==> config.mk <==
export PLATFORM = ihp-sg13g2
export DESIGN_NAME = vram_arbiter_flat
export DESIGN_NICKNAME = d
export VERILOG_FILES = /design/src/rtl/vram_arb_pkg.sv /design/src/rtl/vram_arbiter_if.sv /design/src/rtl/vram_arb_prio.sv /design/src/rtl/vram_arbiter.sv /design/src/flat_wrapper.sv
export SDC_FILE = /design/constraint.sdc
export NUM_CORES = 1
export LEC_CHECK = 0
export BUFFER_PORTS_ARGS = -buffer_cell sg13g2_buf_2
export CAP_MARGIN = 10
export CORE_AREA = 30 30 154 157
export DETAILED_ROUTE_END_ITERATION = 8
export DIE_AREA = 0 0 184 187
export MAX_ROUTING_LAYER = Metal4
export PLACE_DENSITY = 0.65
export SLEW_MARGIN = 0
export SYNTH_ARGS = -nofsm -noshare
export SYNTH_HDL_FRONTEND = slang
export SYNTH_SLANG_ARGS = --single-unit
==> constraint.sdc <==
create_clock -name clock -period 1.71 [get_ports clock]
set_input_delay 0.0855 -clock clock [delete_from_list [all_inputs] [get_ports clock]]
set_output_delay 0.0855 -clock clock [all_outputs]
set_load 0.005 [all_outputs]
==> src/rtl/vram_arb_pkg.sv <==
// Shared types and constants for the VRAM arbiter: FSM state encoding,
// requester identifiers and default bus widths.
package vram_arb_pkg;

    localparam int VRAM_AW       = 13;
    localparam int VRAM_DW       = 8;
    localparam int VRAM_MAX_WAIT = 4;

    typedef enum logic [1:0] {
        IDLE   = 2'd0,
        ACCESS = 2'd1,
        ACK    = 2'd2
    } state_t;

    localparam logic [1:0] REQ_PPU = 2'd0;
    localparam logic [1:0] REQ_DMA = 2'd1;
    localparam logic [1:0] REQ_CPU = 2'd2;

endpackage

==> src/rtl/vram_arbiter_if.sv <==
// Requester-side and memory-side signals of the VRAM arbiter.
// The arbiter uses the slave modport; the core/memory side uses master.
interface vram_arbiter_if #(
    parameter int AW = 13,
    parameter int DW = 8
);
    logic          ppu_req,   dma_req,   cpu_req;
    logic          ppu_we,    dma_we,    cpu_we;
    logic [AW-1:0] ppu_addr,  dma_addr,  cpu_addr;
    logic [DW-1:0] ppu_wdata, dma_wdata, cpu_wdata;
    logic          ppu_ack,   dma_ack,   cpu_ack;
    logic [DW-1:0] ppu_rdata, dma_rdata, cpu_rdata;
    logic [1:0]    ppu_mode;
    logic [AW-1:0] mem_addr;
    logic [DW-1:0] mem_wdata;
    logic          mem_wr_cs;
    logic          mem_rd_cs;
    logic [DW-1:0] mem_rdata;
    logic          cpu_promoted;

    modport slave (
        input  ppu_req, dma_req, cpu_req, ppu_we, dma_we, cpu_we,
        input  ppu_addr, dma_addr, cpu_addr, ppu_wdata, dma_wdata, cpu_wdata,
        input  ppu_mode, mem_rdata,
        output ppu_ack, dma_ack, cpu_ack, ppu_rdata, dma_rdata, cpu_rdata,
        output mem_addr, mem_wdata, mem_wr_cs, mem_rd_cs, cpu_promoted
    );

    modport master (
        output ppu_req, dma_req, cpu_req, ppu_we, dma_we, cpu_we,
        output ppu_addr, dma_addr, cpu_addr, ppu_wdata, dma_wdata, cpu_wdata,
        output ppu_mode, mem_rdata,
        input  ppu_ack, dma_ack, cpu_ack, ppu_rdata, dma_rdata, cpu_rdata,
        input  mem_addr, mem_wdata, mem_wr_cs, mem_rd_cs, cpu_promoted
    );
endinterface

==> src/rtl/vram_arb_prio.sv <==
// Combinational priority picker: PPU > DMA > CPU, unless the CPU has been
// promoted by the starvation guard, in which case a pending CPU wins.
module vram_arb_prio
    import vram_arb_pkg::*;
(
    input  logic       ppu_req_i,
    input  logic       dma_req_i,
    input  logic       cpu_req_i,
    input  logic       promote_i,
    output logic       valid_o,
    output logic [1:0] winner_o
);

    // Pick the highest-priority pending requester.
    always_comb begin
        valid_o  = ppu_req_i | dma_req_i | cpu_req_i;
        winner_o = REQ_PPU;
        if (promote_i && cpu_req_i) begin
            winner_o = REQ_CPU;
        end else if (ppu_req_i) begin
            winner_o = REQ_PPU;
        end else if (dma_req_i) begin
            winner_o = REQ_DMA;
        end else if (cpu_req_i) begin
            winner_o = REQ_CPU;
        end
    end

endmodule

==> src/rtl/vram_arbiter.sv <==
// Three-way arbiter for the single-port VRAM (PPU, OAM DMA, CPU).
// Each access takes IDLE -> ACCESS -> ACK; the strobe is asserted during
// ACCESS and the winner's ack pulses during ACK with its read data held.
// Optional build macro VRAM_LOCKOUT_EN: CPU accesses granted while the PPU is
// in mode 3 never reach memory (reads return all-ones, writes are dropped).
module vram_arbiter
    import vram_arb_pkg::*;
#(
    parameter int AW       = VRAM_AW,
    parameter int DW       = VRAM_DW,
    parameter int MAX_WAIT = VRAM_MAX_WAIT
) (
    input  logic           clock,
    input  logic           reset_n,
    vram_arbiter_if.slave  bus
);

    localparam logic [3:0] MAX_CNT = 4'(MAX_WAIT);

    state_t        state_q, state_d;
    logic [1:0]    win_q, win_d;
    logic          we_q, we_d;
    logic          lock_q, lock_d;
    logic [AW-1:0] addr_q, addr_d;
    logic [DW-1:0] wdata_q, wdata_d;
    logic          wr_cs_q, wr_cs_d;
    logic          rd_cs_q, rd_cs_d;
    logic [2:0]    ack_q, ack_d;
    logic [DW-1:0] rdata_q [3];
    logic [DW-1:0] rdata_d [3];
    logic [3:0]    starv_q, starv_d;

    logic          grant_valid;
    logic [1:0]    grant_id;
    logic          sel_we;
    logic [AW-1:0] sel_addr;
    logic [DW-1:0] sel_wdata;
    logic          sel_lock;

    vram_arb_prio u_prio (
        .ppu_req_i (bus.ppu_req),
        .dma_req_i (bus.dma_req),
        .cpu_req_i (bus.cpu_req),
        .promote_i (starv_q == MAX_CNT),
        .valid_o   (grant_valid),
        .winner_o  (grant_id)
    );

    // Route the winner's access fields; losers' data is never looked at.
    always_comb begin
        sel_we    = bus.cpu_we;
        sel_addr  = bus.cpu_addr;
        sel_wdata = bus.cpu_wdata;
        if (grant_id == REQ_PPU) begin
            sel_we    = bus.ppu_we;
            sel_addr  = bus.ppu_addr;
            sel_wdata = bus.ppu_wdata;
        end else if (grant_id == REQ_DMA) begin
            sel_we    = bus.dma_we;
            sel_addr  = bus.dma_addr;
            sel_wdata = bus.dma_wdata;
        end
    end

`ifdef VRAM_LOCKOUT_EN
    assign sel_lock = (grant_id == REQ_CPU) && (bus.ppu_mode == 2'b11);
`else
    logic unused_mode;
    assign unused_mode = ^bus.ppu_mode;
    assign sel_lock    = 1'b0;
`endif

    // Next-state and datapath decisions for the IDLE/ACCESS/ACK sequence.
    always_comb begin
        state_d = state_q;
        win_d   = win_q;
        we_d    = we_q;
        lock_d  = lock_q;
        addr_d  = addr_q;
        wdata_d = wdata_q;
        wr_cs_d = 1'b0;
        rd_cs_d = 1'b0;
        ack_d   = 3'b000;
        rdata_d = rdata_q;
        starv_d = starv_q;
        case (state_q)
            IDLE: begin
                if (grant_valid) begin
                    state_d = ACCESS;
                    win_d   = grant_id;
                    we_d    = sel_we;
                    lock_d  = sel_lock;
                    addr_d  = sel_addr;
                    wdata_d = sel_wdata;
                    wr_cs_d = sel_we & ~sel_lock;
                    rd_cs_d = ~sel_we & ~sel_lock;
                    if (grant_id == REQ_CPU) begin
                        starv_d = 4'd0;
                    end else if (bus.cpu_req && (starv_q != MAX_CNT)) begin
                        starv_d = starv_q + 4'd1;
                    end
                end
            end
            ACCESS: begin
                state_d       = ACK;
                ack_d[win_q]  = 1'b1;
                if (!we_q) begin
                    rdata_d[win_q] = lock_q ? {DW{1'b1}} : bus.mem_rdata;
                end
            end
            ACK: begin
                state_d = IDLE;
            end
            default: begin
                state_d = IDLE;
            end
        endcase
    end

    // State and datapath registers; reset aborts any access in flight.
    always_ff @(posedge clock or negedge reset_n) begin
        if (!reset_n) begin
            state_q <= IDLE;
            win_q   <= REQ_PPU;
            we_q    <= 1'b0;
            lock_q  <= 1'b0;
            addr_q  <= '0;
            wdata_q <= '0;
            wr_cs_q <= 1'b0;
            rd_cs_q <= 1'b0;
            ack_q   <= 3'b000;
            rdata_q <= '{default: '0};
            starv_q <= 4'd0;
        end else begin
            state_q <= state_d;
            win_q   <= win_d;
            we_q    <= we_d;
            lock_q  <= lock_d;
            addr_q  <= addr_d;
            wdata_q <= wdata_d;
            wr_cs_q <= wr_cs_d;
            rd_cs_q <= rd_cs_d;
            ack_q   <= ack_d;
            rdata_q <= rdata_d;
            starv_q <= starv_d;
        end
    end

    assign bus.ppu_ack      = ack_q[REQ_PPU];
    assign bus.dma_ack      = ack_q[REQ_DMA];
    assign bus.cpu_ack      = ack_q[REQ_CPU];
    assign bus.ppu_rdata    = rdata_q[REQ_PPU];
    assign bus.dma_rdata    = rdata_q[REQ_DMA];
    assign bus.cpu_rdata    = rdata_q[REQ_CPU];
    assign bus.mem_addr     = addr_q;
    assign bus.mem_wdata    = wdata_q;
    assign bus.mem_wr_cs    = wr_cs_q;
    assign bus.mem_rd_cs    = rd_cs_q;
    assign bus.cpu_promoted = (starv_q == MAX_CNT);

endmodule

==> src/flat_wrapper.sv <==
// flat-port wrapper written by rule: the top's interface ports become plain ports
module vram_arbiter_flat import vram_arb_pkg::*;
#(
    parameter int AW       = VRAM_AW,
    parameter int DW       = VRAM_DW,
    parameter int MAX_WAIT = VRAM_MAX_WAIT
)
  (clock, reset_n, bus_ppu_req, bus_dma_req, bus_cpu_req, bus_ppu_we, bus_dma_we, bus_cpu_we, bus_ppu_addr, bus_dma_addr, bus_cpu_addr, bus_ppu_wdata, bus_dma_wdata, bus_cpu_wdata, bus_ppu_mode, bus_mem_rdata, bus_ppu_ack, bus_dma_ack, bus_cpu_ack, bus_ppu_rdata, bus_dma_rdata, bus_cpu_rdata, bus_mem_addr, bus_mem_wdata, bus_mem_wr_cs, bus_mem_rd_cs, bus_cpu_promoted);
  vram_arbiter_if #(.AW(AW), .DW(DW)) bus_i ();
  input  logic clock;
  input  logic reset_n;
  input wire logic [$bits(bus_i.ppu_req)-1:0] bus_ppu_req;
  input wire logic [$bits(bus_i.dma_req)-1:0] bus_dma_req;
  input wire logic [$bits(bus_i.cpu_req)-1:0] bus_cpu_req;
  input wire logic [$bits(bus_i.ppu_we)-1:0] bus_ppu_we;
  input wire logic [$bits(bus_i.dma_we)-1:0] bus_dma_we;
  input wire logic [$bits(bus_i.cpu_we)-1:0] bus_cpu_we;
  input wire logic [$bits(bus_i.ppu_addr)-1:0] bus_ppu_addr;
  input wire logic [$bits(bus_i.dma_addr)-1:0] bus_dma_addr;
  input wire logic [$bits(bus_i.cpu_addr)-1:0] bus_cpu_addr;
  input wire logic [$bits(bus_i.ppu_wdata)-1:0] bus_ppu_wdata;
  input wire logic [$bits(bus_i.dma_wdata)-1:0] bus_dma_wdata;
  input wire logic [$bits(bus_i.cpu_wdata)-1:0] bus_cpu_wdata;
  input wire logic [$bits(bus_i.ppu_mode)-1:0] bus_ppu_mode;
  input wire logic [$bits(bus_i.mem_rdata)-1:0] bus_mem_rdata;
  output wire logic [$bits(bus_i.ppu_ack)-1:0] bus_ppu_ack;
  output wire logic [$bits(bus_i.dma_ack)-1:0] bus_dma_ack;
  output wire logic [$bits(bus_i.cpu_ack)-1:0] bus_cpu_ack;
  output wire logic [$bits(bus_i.ppu_rdata)-1:0] bus_ppu_rdata;
  output wire logic [$bits(bus_i.dma_rdata)-1:0] bus_dma_rdata;
  output wire logic [$bits(bus_i.cpu_rdata)-1:0] bus_cpu_rdata;
  output wire logic [$bits(bus_i.mem_addr)-1:0] bus_mem_addr;
  output wire logic [$bits(bus_i.mem_wdata)-1:0] bus_mem_wdata;
  output wire logic [$bits(bus_i.mem_wr_cs)-1:0] bus_mem_wr_cs;
  output wire logic [$bits(bus_i.mem_rd_cs)-1:0] bus_mem_rd_cs;
  output wire logic [$bits(bus_i.cpu_promoted)-1:0] bus_cpu_promoted;
  assign bus_i.ppu_req = bus_ppu_req;
  assign bus_i.dma_req = bus_dma_req;
  assign bus_i.cpu_req = bus_cpu_req;
  assign bus_i.ppu_we = bus_ppu_we;
  assign bus_i.dma_we = bus_dma_we;
  assign bus_i.cpu_we = bus_cpu_we;
  assign bus_i.ppu_addr = bus_ppu_addr;
  assign bus_i.dma_addr = bus_dma_addr;
  assign bus_i.cpu_addr = bus_cpu_addr;
  assign bus_i.ppu_wdata = bus_ppu_wdata;
  assign bus_i.dma_wdata = bus_dma_wdata;
  assign bus_i.cpu_wdata = bus_cpu_wdata;
  assign bus_i.ppu_mode = bus_ppu_mode;
  assign bus_i.mem_rdata = bus_mem_rdata;
  assign bus_ppu_ack = bus_i.ppu_ack;
  assign bus_dma_ack = bus_i.dma_ack;
  assign bus_cpu_ack = bus_i.cpu_ack;
  assign bus_ppu_rdata = bus_i.ppu_rdata;
  assign bus_dma_rdata = bus_i.dma_rdata;
  assign bus_cpu_rdata = bus_i.cpu_rdata;
  assign bus_mem_addr = bus_i.mem_addr;
  assign bus_mem_wdata = bus_i.mem_wdata;
  assign bus_mem_wr_cs = bus_i.mem_wr_cs;
  assign bus_mem_rd_cs = bus_i.mem_rd_cs;
  assign bus_cpu_promoted = bus_i.cpu_promoted;
  vram_arbiter #(.AW(AW), .DW(DW), .MAX_WAIT(MAX_WAIT)) u_core (.clock(clock), .reset_n(reset_n), .bus(bus_i));
endmodule
After elaboration in Yosys (flattened, before gate mapping)
Cells that the tools add are included.
{"block": "totals", "register_bits": 59, "word_cells": 62, "output_inout_bits": 51, "in_bits": 81}
{"block": "classes", "reduce_logical": 10, "bitwise_logic": 5, "add_sub_neg": 1, "order_cmp": 4, "mux": 24, "eq_ne": 6}
{"op": "two-way mux 13 bit", "n": 2}
{"op": "bitwise mux 24 bit", "n": 1}
{"op": "two-way mux 8 bit", "n": 3}
{"op": "demux 8 bit (select 2 bit)", "n": 1}
{"op": "two-way mux 2 bit", "n": 5}
{"op": "two-way mux 4 bit", "n": 2}
{"op": "two-way mux 1 bit", "n": 7}
{"op": "adder 4 x 1 -> 4 bit, second input constant", "n": 1}
{"op": "== test 2 x 1 -> 1 bit, second input constant", "n": 2}
{"op": "== test 4 x 3 -> 1 bit, second input constant", "n": 1}
{"op": "logical AND 1 bit", "n": 4}
{"op": "zero test 2 bit", "n": 2}
{"op": "!= test 4 x 3 -> 1 bit, second input constant", "n": 1}
{"op": "one-hot mux 2 bit (2 select lines)", "n": 1}
{"op": "AND reduction 2 bit", "n": 2}
{"op": ">= comparator 3 bit, second input constant", "n": 1}
{"op": "< comparator 2 x 3 -> 1 bit, second input constant", "n": 1}
{"op": "< comparator 3 x 1 -> 1 bit, second input constant", "n": 1}
{"op": "two-way mux 3 bit", "n": 1}
{"op": "NOT 2 -> 3 bit", "n": 1}
{"op": "AND reduction 3 bit", "n": 1}
{"op": "demux 1 bit (select 2 bit)", "n": 1}
{"op": "== test 2 bit, second input constant", "n": 1}
{"op": ">= comparator 2 x 1 -> 1 bit, second input constant", "n": 1}
{"op": "other kinds (4)", "n": 6}

Logic depth before layout (Yosys ltp)
Gate-level depths: netlist of run 1.
{"block": "depth", "word_depth": 10, "mapped_depth": 7, "depth_no_buf": 5}

Hierarchy
Synthesis of run 1 repeated with hierarchy kept, for this count alone.
{"block": "unflattened", "hier_cells": 253, "hier_area_um2": 5056.7}
{"module": "vram_arbiter", "instances": 1, "area_each_um2": 5000.5, "cells_each": 246, "seq_area_each_um2": 2890.3}
{"module": "vram_arb_prio", "instances": 1, "area_each_um2": 56.2, "cells_each": 7, "seq_area_each_um2": 0.0}

Worst setup path before layout of run 1
No wires, ideal clock.
{"block": "synth_timing", "kind": "reg-to-reg", "from": "reg u_core.starv_q[0]", "to": "reg u_core.addr_q[12] (netlist: u_core.bus.mem_addr[12])", "stages_incl_launch_ff": 7, "synth_period_minus_slack_ps": 995, "n_path_buf": 2, "slack_ps": 715, "required_ps": 1571, "setup_ps": 139, "arrival_ps": 856, "cell_sequence": "dfrbpq_1 > or2_1 > o21ai_1 > buf_2 > buf_2 > a221oi_1 > a221oi_1"}
{"block": "synth_between", "elab_chain_len": 6, "word_cells_on_any_way": 7, "classes_between": "eq/ne: 2; mux: 3; reduce/logical: 2"}
{"element": "start: declaration", "line": "vram_arbiter.sv:31", "source": "logic [3:0] starv_q, starv_d;"}
{"element": "start signal: assignment", "line": "vram_arbiter.sv:145", "source": "starv_q <= starv_d;"}
{"element": "== test 4 x 3 -> 1 bit (*)", "line": "vram_arbiter.sv:44", "source": ".promote_i (starv_q == MAX_CNT),"}
{"element": "logical AND 1 bit (*)", "line": "vram_arb_prio.sv:18", "source": "if (promote_i && cpu_req_i) begin"}
{"element": "two-way mux 2 bit (*)", "line": "vram_arb_prio.sv:18"}
{"element": "== test 2 x 1 -> 1 bit", "line": "vram_arbiter.sv:58", "source": "end else if (grant_id == REQ_DMA) begin"}
{"element": "two-way mux 13 bit", "line": "vram_arbiter.sv:58"}
{"element": "two-way mux 13 bit (*)", "line": "vram_arbiter.sv:54", "source": "if (grant_id == REQ_PPU) begin"}
{"element": "end signal: assignment", "line": "vram_arbiter.sv:139", "source": "addr_q <= addr_d;"}
{"element": "end: declaration", "line": "vram_arbiter.sv:24", "source": "logic [AW-1:0] addr_q, addr_d;"}
Mark *: on every way between the ends. The rest lies on a longest branch, timed or not.
A chain may end at the register's enable or synchronous reset.

Worst setup path after layout of run 1
{"block": "layout_timing", "from": "reg u_core.starv_q[2]", "to": "out bus_cpu_promoted"}
{"block": "layout_between", "elab_chain_len": 1}
{"element": "== test 4 x 3 -> 1 bit", "line": "vram_arbiter.sv:159", "source": "assign bus.cpu_promoted = (starv_q == MAX_CNT);"}
{"element": "end: declaration", "line": "flat_wrapper.sv:36", "source": "output wire logic [$bits(bus_i.cpu_promoted)-1:0] bus_cpu_promoted;"}
Every way passes these cells.

==> flow_summary.toml, run 1 <==
[status]
status = "complete, but fails checks"
violations = "max-fanout violations"

[power]
vdd_drop_max_mv = 7.896
p_per_area_nw_per_um2 = 709.3
finalPower_mw = 5.537
p_leak_nw = 528.4

[cells_and_area]
final_common_cell = "buf_2"
multi_input_comb_area_um2 = 2348
drive_gt1_frac = 0.3147
final_cell_mix = "buf_2 (132), dfrbpq_1 (59), and2_1 (45)"
area_growth_pct = 39.54
fin_nets = 596
fillers = 906
num_antenna_cells = 0
final_util = 0.5073
seqCellArea_um2 = 2890

[drt]
wl_metal3_um = 7832
wirelength_um = 15720
drt_drc_violations_left = 0
ant_nets = 0
metal2Wirelength_um = 7708
initialDrtViolationCount = 114
dr.pass1.iters = 4
num_vias = 2927
vias_per_cell = 5.651
wl_per_cell_um = 30.34
wl_metal4_um = 176

[critical_path]
cp.arrival_ps = 1320
cp_max_fo = 7
cp-start-kind = "register"
cp-startpoint = "u_core.starv_q[2]"
crit_required_ps = 1620
path_class = "register to output pin"
endpoint_kind = "output pin"
cp_cell_sequence = "nor2b_1 -> nand2_2 -> buf_1 -> buf_1 -> inv_1 -> buf_2"
cp_top_family = "buffers and inverters"
r2r_start = "u_core.starv_q[2]"
cpPeakStageDelay_ps = 230
crit_slowest_cell = "dfrbpq_1"
crit_top_cell = "buf_1"
cp.buffers_inverters = 4

[grt]
antenna_found_initial = 0
grt_pass1_vias = 3269
gr-usage-all-layers = 0.08635
grt_max_degree = 17
grt_pass1_wl_um = 23200
overflow = 0

[die]
ioPinCount = 132
dieHeight_um = 187
tapcell.inserted = 0
coreArea_um2 = 15390
design.die.area_um2 = 34410
initial_utilization = 0.3635
num_rows = 33
die_w_um = 184

[min_path]
min_path_type = "primary input to register"
hp-start = "bus_ppu_req"

[clock_tree]
clock_path_buffers = 2
numCtsBuffers = 17
clock-root-buffer = "buf_4"
cts_setup_buffers = 0
cts_tree = "built"
clk_pin_slew_ps = 30
clock_latency_ps = 330
cts_htree_levels = 4
cts_sinks = 59

[synth]
synth_seq_area_share = 0.5167
synth_warnings = 1
synth_cell_type_count = 24
syn_area_um2 = 5594
ys_ff_latch = 59
synth.avg_cell_area_um2 = 17.70
syn_inst = 316
syn_nets = 397

[placed_design]
hpwl_um = 12820
place.gp.congestion = 0.7469
io_buffers = 129

[sta]
holdWs_ps = 5.154
max_slew_margin = 0.8346
fin_crit_sh = 0.8246
rsz0062_at_grt = "no"
skew_ps = 8.509
tns_ps = 0
tightestPinTransition_ps = 414.7
slew_violations = 0
setup_viol = 0
drv_fanout = 1
fmax_ghz = 0.7092
fin_crit_ps = 1410
finalHoldViolCount = 0

[flow_run]
max_cap_violations = 0
==> power breakdown <==
part / internal [mW] / switching (mW)
Clock: 0.712 / 0.387
Combinational: 0.797 / 0.697
Sequential: 2.71 / 0.232
==> logic make-up (layout without fill, tap and decap cells) <==
| logic type | after synthesis | after routing | share of synthesized area |
|---|---|---|---|
| AND/OR/NAND/NOR | 126 | 126 | 0.2024 |
| AO/OA/AOI/OAI | 59 | 59 | 0.1395 |
| flip-flops | 59 | 59 | 0.5167 |
| buffers and inverters | 48 | 250 | 0.06357 |
| multiplexers | 24 | 24 | 0.07785 |
==> stage by stage <==
step / cell area [µm²] / std cells / setup slack [ps]
finish: 7806 / 518 / 300.0
global route: 7806 / 518 / 183.5
CTS: 7806 / 518 / 293.5
detailed placement: 6864 / 464 / 319.4
global placement: 6864 / 464 / 354.1
floorplan: 5594 / 316 / 715.0
==> Yosys cell counts, drive strengths merged <==
cell type	instances	area, µm²
nand3	2	18.14
nor2b	28	254.0
nand2b	3	27.22
a221oi	43	624.2
and2	45	408.2
nor2	27	232.2
a21oi	6	54.43
buf	21	203.2
inv	27	152.4
mux2	24	435.5
nor4	3	32.66
dfrbpq	59	2890
nor3	7	70.76
o21ai	7	63.50
or2	3	27.22
nand2	8	61.69
a21o	3	38.10
==> layout make-up <==
cell class                      count  share of cell area
Timing Repair Buffer              201              0.2557
Clock buffer                       17             0.05021
Inverter                           27             0.01953
Multi-Input combinational cell    209              0.3008
Sequential cell                    59              0.3703
Clock inverter                      5            0.003487
==> routing by layer <==
| metal | global-route usage | vias up | part of all wire |
|---|---|---|---|
| Metal1 | - | 1555 | - |
| Metal3 | 0.1111 | 42 | 0.50 |
| Metal4 | 0.0009212 | 0 | 0.011 |
| Metal5 | - | - | 0 |
| Metal2 | 0.1394 | 1330 | 0.49 |
==> sequential cells by signal, indices dropped and copies added, names as in the netlist <==
name and cells:
u_core.starv_q 4, u_core.ack_q 3, u_core.bus.dma_rdata 8, u_core.bus.mem_rd_cs 1, u_core.bus.mem_wdata 8, u_core.win_q 2, u_core.state_q 2, u_core.bus.cpu_rdata 8
u_core.bus.ppu_rdata 8, u_core.bus.mem_wr_cs 1, u_core.bus.mem_addr 13, u_core.we_q 1
==> path summary, 6_finish.rpt <==
check	end	slack [ps]	cells after the start
worst min register to register	u_core.ack_q[2]	300	1
worst min-delay path	u_core.starv_q[1]	5	3
worst max register to register	u_core.bus.mem_addr[0]	320	6
worst max-delay path	bus_cpu_promoted	300	6
max in group asynchronous	u_core.bus.mem_addr[4]	860	4
min in group asynchronous	u_core.bus.mem_addr[6]	390	2
==> timing repair <==
action                                  CTS  global route
endpoints found under the setup margin    0             0
gates resized for setup                   0             0
hold endpoints to repair                 48             0
hold buffers                             32             0
==> worst min-delay path, delay by kind of cell <==
family                 cells  cell delay [ps]
buffers and inverters      1               80
and+or+nand+nor            1               70
AOI/OAI and AO/OA          1               70
Note: power is estimated with default switching activity, not from simulation.
==> run 2: changes to the inputs <==
Clock period 1.71 ns to 1.3 ns, I/O delays scaled along.
==> run 2 against run 1 <==
Effect of this change: the run still ends with max-fanout violations unresolved; count of clock-buffer cells in the layout did not move; final cell count rose by 1.4%; clock power rose by 31%; register-to-register slack got worse by 220 ps; via count rose by 1.8%; routed wire length fell by 0.75%; non-clock buffer count rose by 7; critical path depth fell by 1; die area did not move; sequential cell count did not move; critical path type is now register to register; largest cell class unchanged.
==> flow_summary.toml, run 2 (synthesis results as in run 1) <==
[grt]
gr-usage-all-layers = 0.08627
grt_max_degree = 17
overflow = 0
grt_pass1_wl_um = 23390
grt_pass1_vias = 3367
antenna_found_initial = 0

[min_path]
min_path_type = "primary input to register"

[sta]
tightestPinTransition_ps = 249.9
drv_fanout = 1
fmax_ghz = 0.8327
fin_crit_ps = 1201
max_slew_margin = 0.9003
fin_crit_sh = 0.9238
layout_setup_ws_ps = 99.12
finalHoldViolCount = 0
slew_violations = 0
skew_ps = 6.797
holdWs_ps = 30.01
tns_ps = 0
rsz0062_at_grt = "no"
setup_viol = 0

[drt]
metal2Wirelength_um = 7692
drt_drc_violations_left = 0
wirelength_um = 15600
wl_metal3_um = 7746
dr.pass1.iters = 4
ant_nets = 0
vias_per_cell = 5.676
wl_per_cell_um = 29.71
initialDrtViolationCount = 125
wl_metal4_um = 160
num_vias = 2980

[cells_and_area]
largest_register_ffs = 13
num_antenna_cells = 0
fillers = 873
stdcell_area_um2 = 7909
final_common_cell = "buf_2"
fin_nets = 603
final_cell_mix = "buf_2 (139), dfrbpq_1 (59), and2_1 (45)"
area_growth_pct = 41.39
seqCellArea_um2 = 2890
multi_input_comb_area_um2 = 2355
drive_gt1_frac = 0.3295

[placed_design]
io_buffers = 129
place.gp.congestion = 0.7510
hpwl_um = 12600
dpl_cell_area_um2 = 6922
place_ws_ps = -20.41

[clock_tree]
numCtsBuffers = 17
cts_tree = "built"
clock-root-buffer = "buf_4"
clk_pin_slew_ps = 30
clock_path_buffers = 2
cts_sinks = 59
clock_latency_ps = 330
cts_htree_levels = 4

[critical_path]
crit_required_ps = 1490
cp.arrival_ps = 1390
endpoint_kind = "register"
cp_max_fo = 8
cp-start-kind = "register"
path_class = "register to register"

[die]
num_rows = 33
tapcell.inserted = 0
design.die.area_um2 = 34410
ioPinCount = 132
dieHeight_um = 187
die_w_um = 184
coreArea_um2 = 15390
initial_utilization = 0.3635

[power]
finalPower_mw = 7.303
p_per_area_nw_per_um2 = 923.3
p_leak_nw = 525.8
vdd_drop_max_mv = 16.38

[flow_run]
max_cap_violations = 0

[status]
status = "complete, but fails checks"
violations = "max-fanout violations"
-- run 2: changes by cell type in the layout (fill, tap and decap cells not counted), sizes merged --
cell / delta
dlygate4sd3: +1
buf: +6
-- run 2: critical path, stage by stage (launching register included) --
cell,delay (ps)
dfrbpq_1,230
nand2b_1,130
o21ai_1,190
buf_1,220
a221oi_1,140
a221oi_1,150
-- run 2: area by class of cell --
cell class                      count  share of cell area
Clock buffer                       17             0.04955
Clock inverter                      5            0.003441
Inverter                           27             0.01927
Multi-Input combinational cell    209              0.2978
Sequential cell                    59              0.3655
Timing Repair Buffer              208              0.2645
-- run 2: routing by layer --
metal,up-vias,track usage,share of wire
Metal5,-,-,0
Metal3,45,0.1106,0.50
Metal4,0,0,0.010
Metal1,1568,-,-
Metal2,1367,0.1407,0.49
-- run 2: final timing paths --
path	from	endpoint	slack (ps)	cells after the start
max reg2reg	u_core.starv_q[1]	u_core.bus.mem_wdata[1]	100	5
min	bus_ppu_wdata[3]	u_core.bus.mem_wdata[3]	30	4
min in group asynchronous	reset_n	u_core.bus.mem_addr[10]	350	2
max	u_core.starv_q[1]	u_core.bus.mem_wdata[1]	100	5
min reg2reg	u_core.win_q[1]	u_core.ack_q[1]	290	1
max in group asynchronous	reset_n	u_core.bus.dma_rdata[7]	460	4
-- run 2: through the flow --
stage | cells | util
4_1_cts | 523 | 0.5126
3_5_place_dp | 468 | 0.4498
5_1_grt | 525 | 0.5140
2_1_floorplan | 316 | -
6_report | 525 | 0.5140
3_3_place_gp | 468 | 0.4498
-- run 2: where the power goes --
part,switching [mW],internal (mW)
Clock,0.505,0.936
Sequential,0.313,3.57
Combinational,0.912,1.07
-- run 2: timing repair --
item                                    in CTS  in global routing
hold endpoints to repair                    51                  0
gates resized for setup                      1                  0
pin swaps                                    0                  1
setup buffers                                0                  2
endpoints found under the setup margin       8                  4
hold buffers                                33                  0
gates cloned                                 0                  0
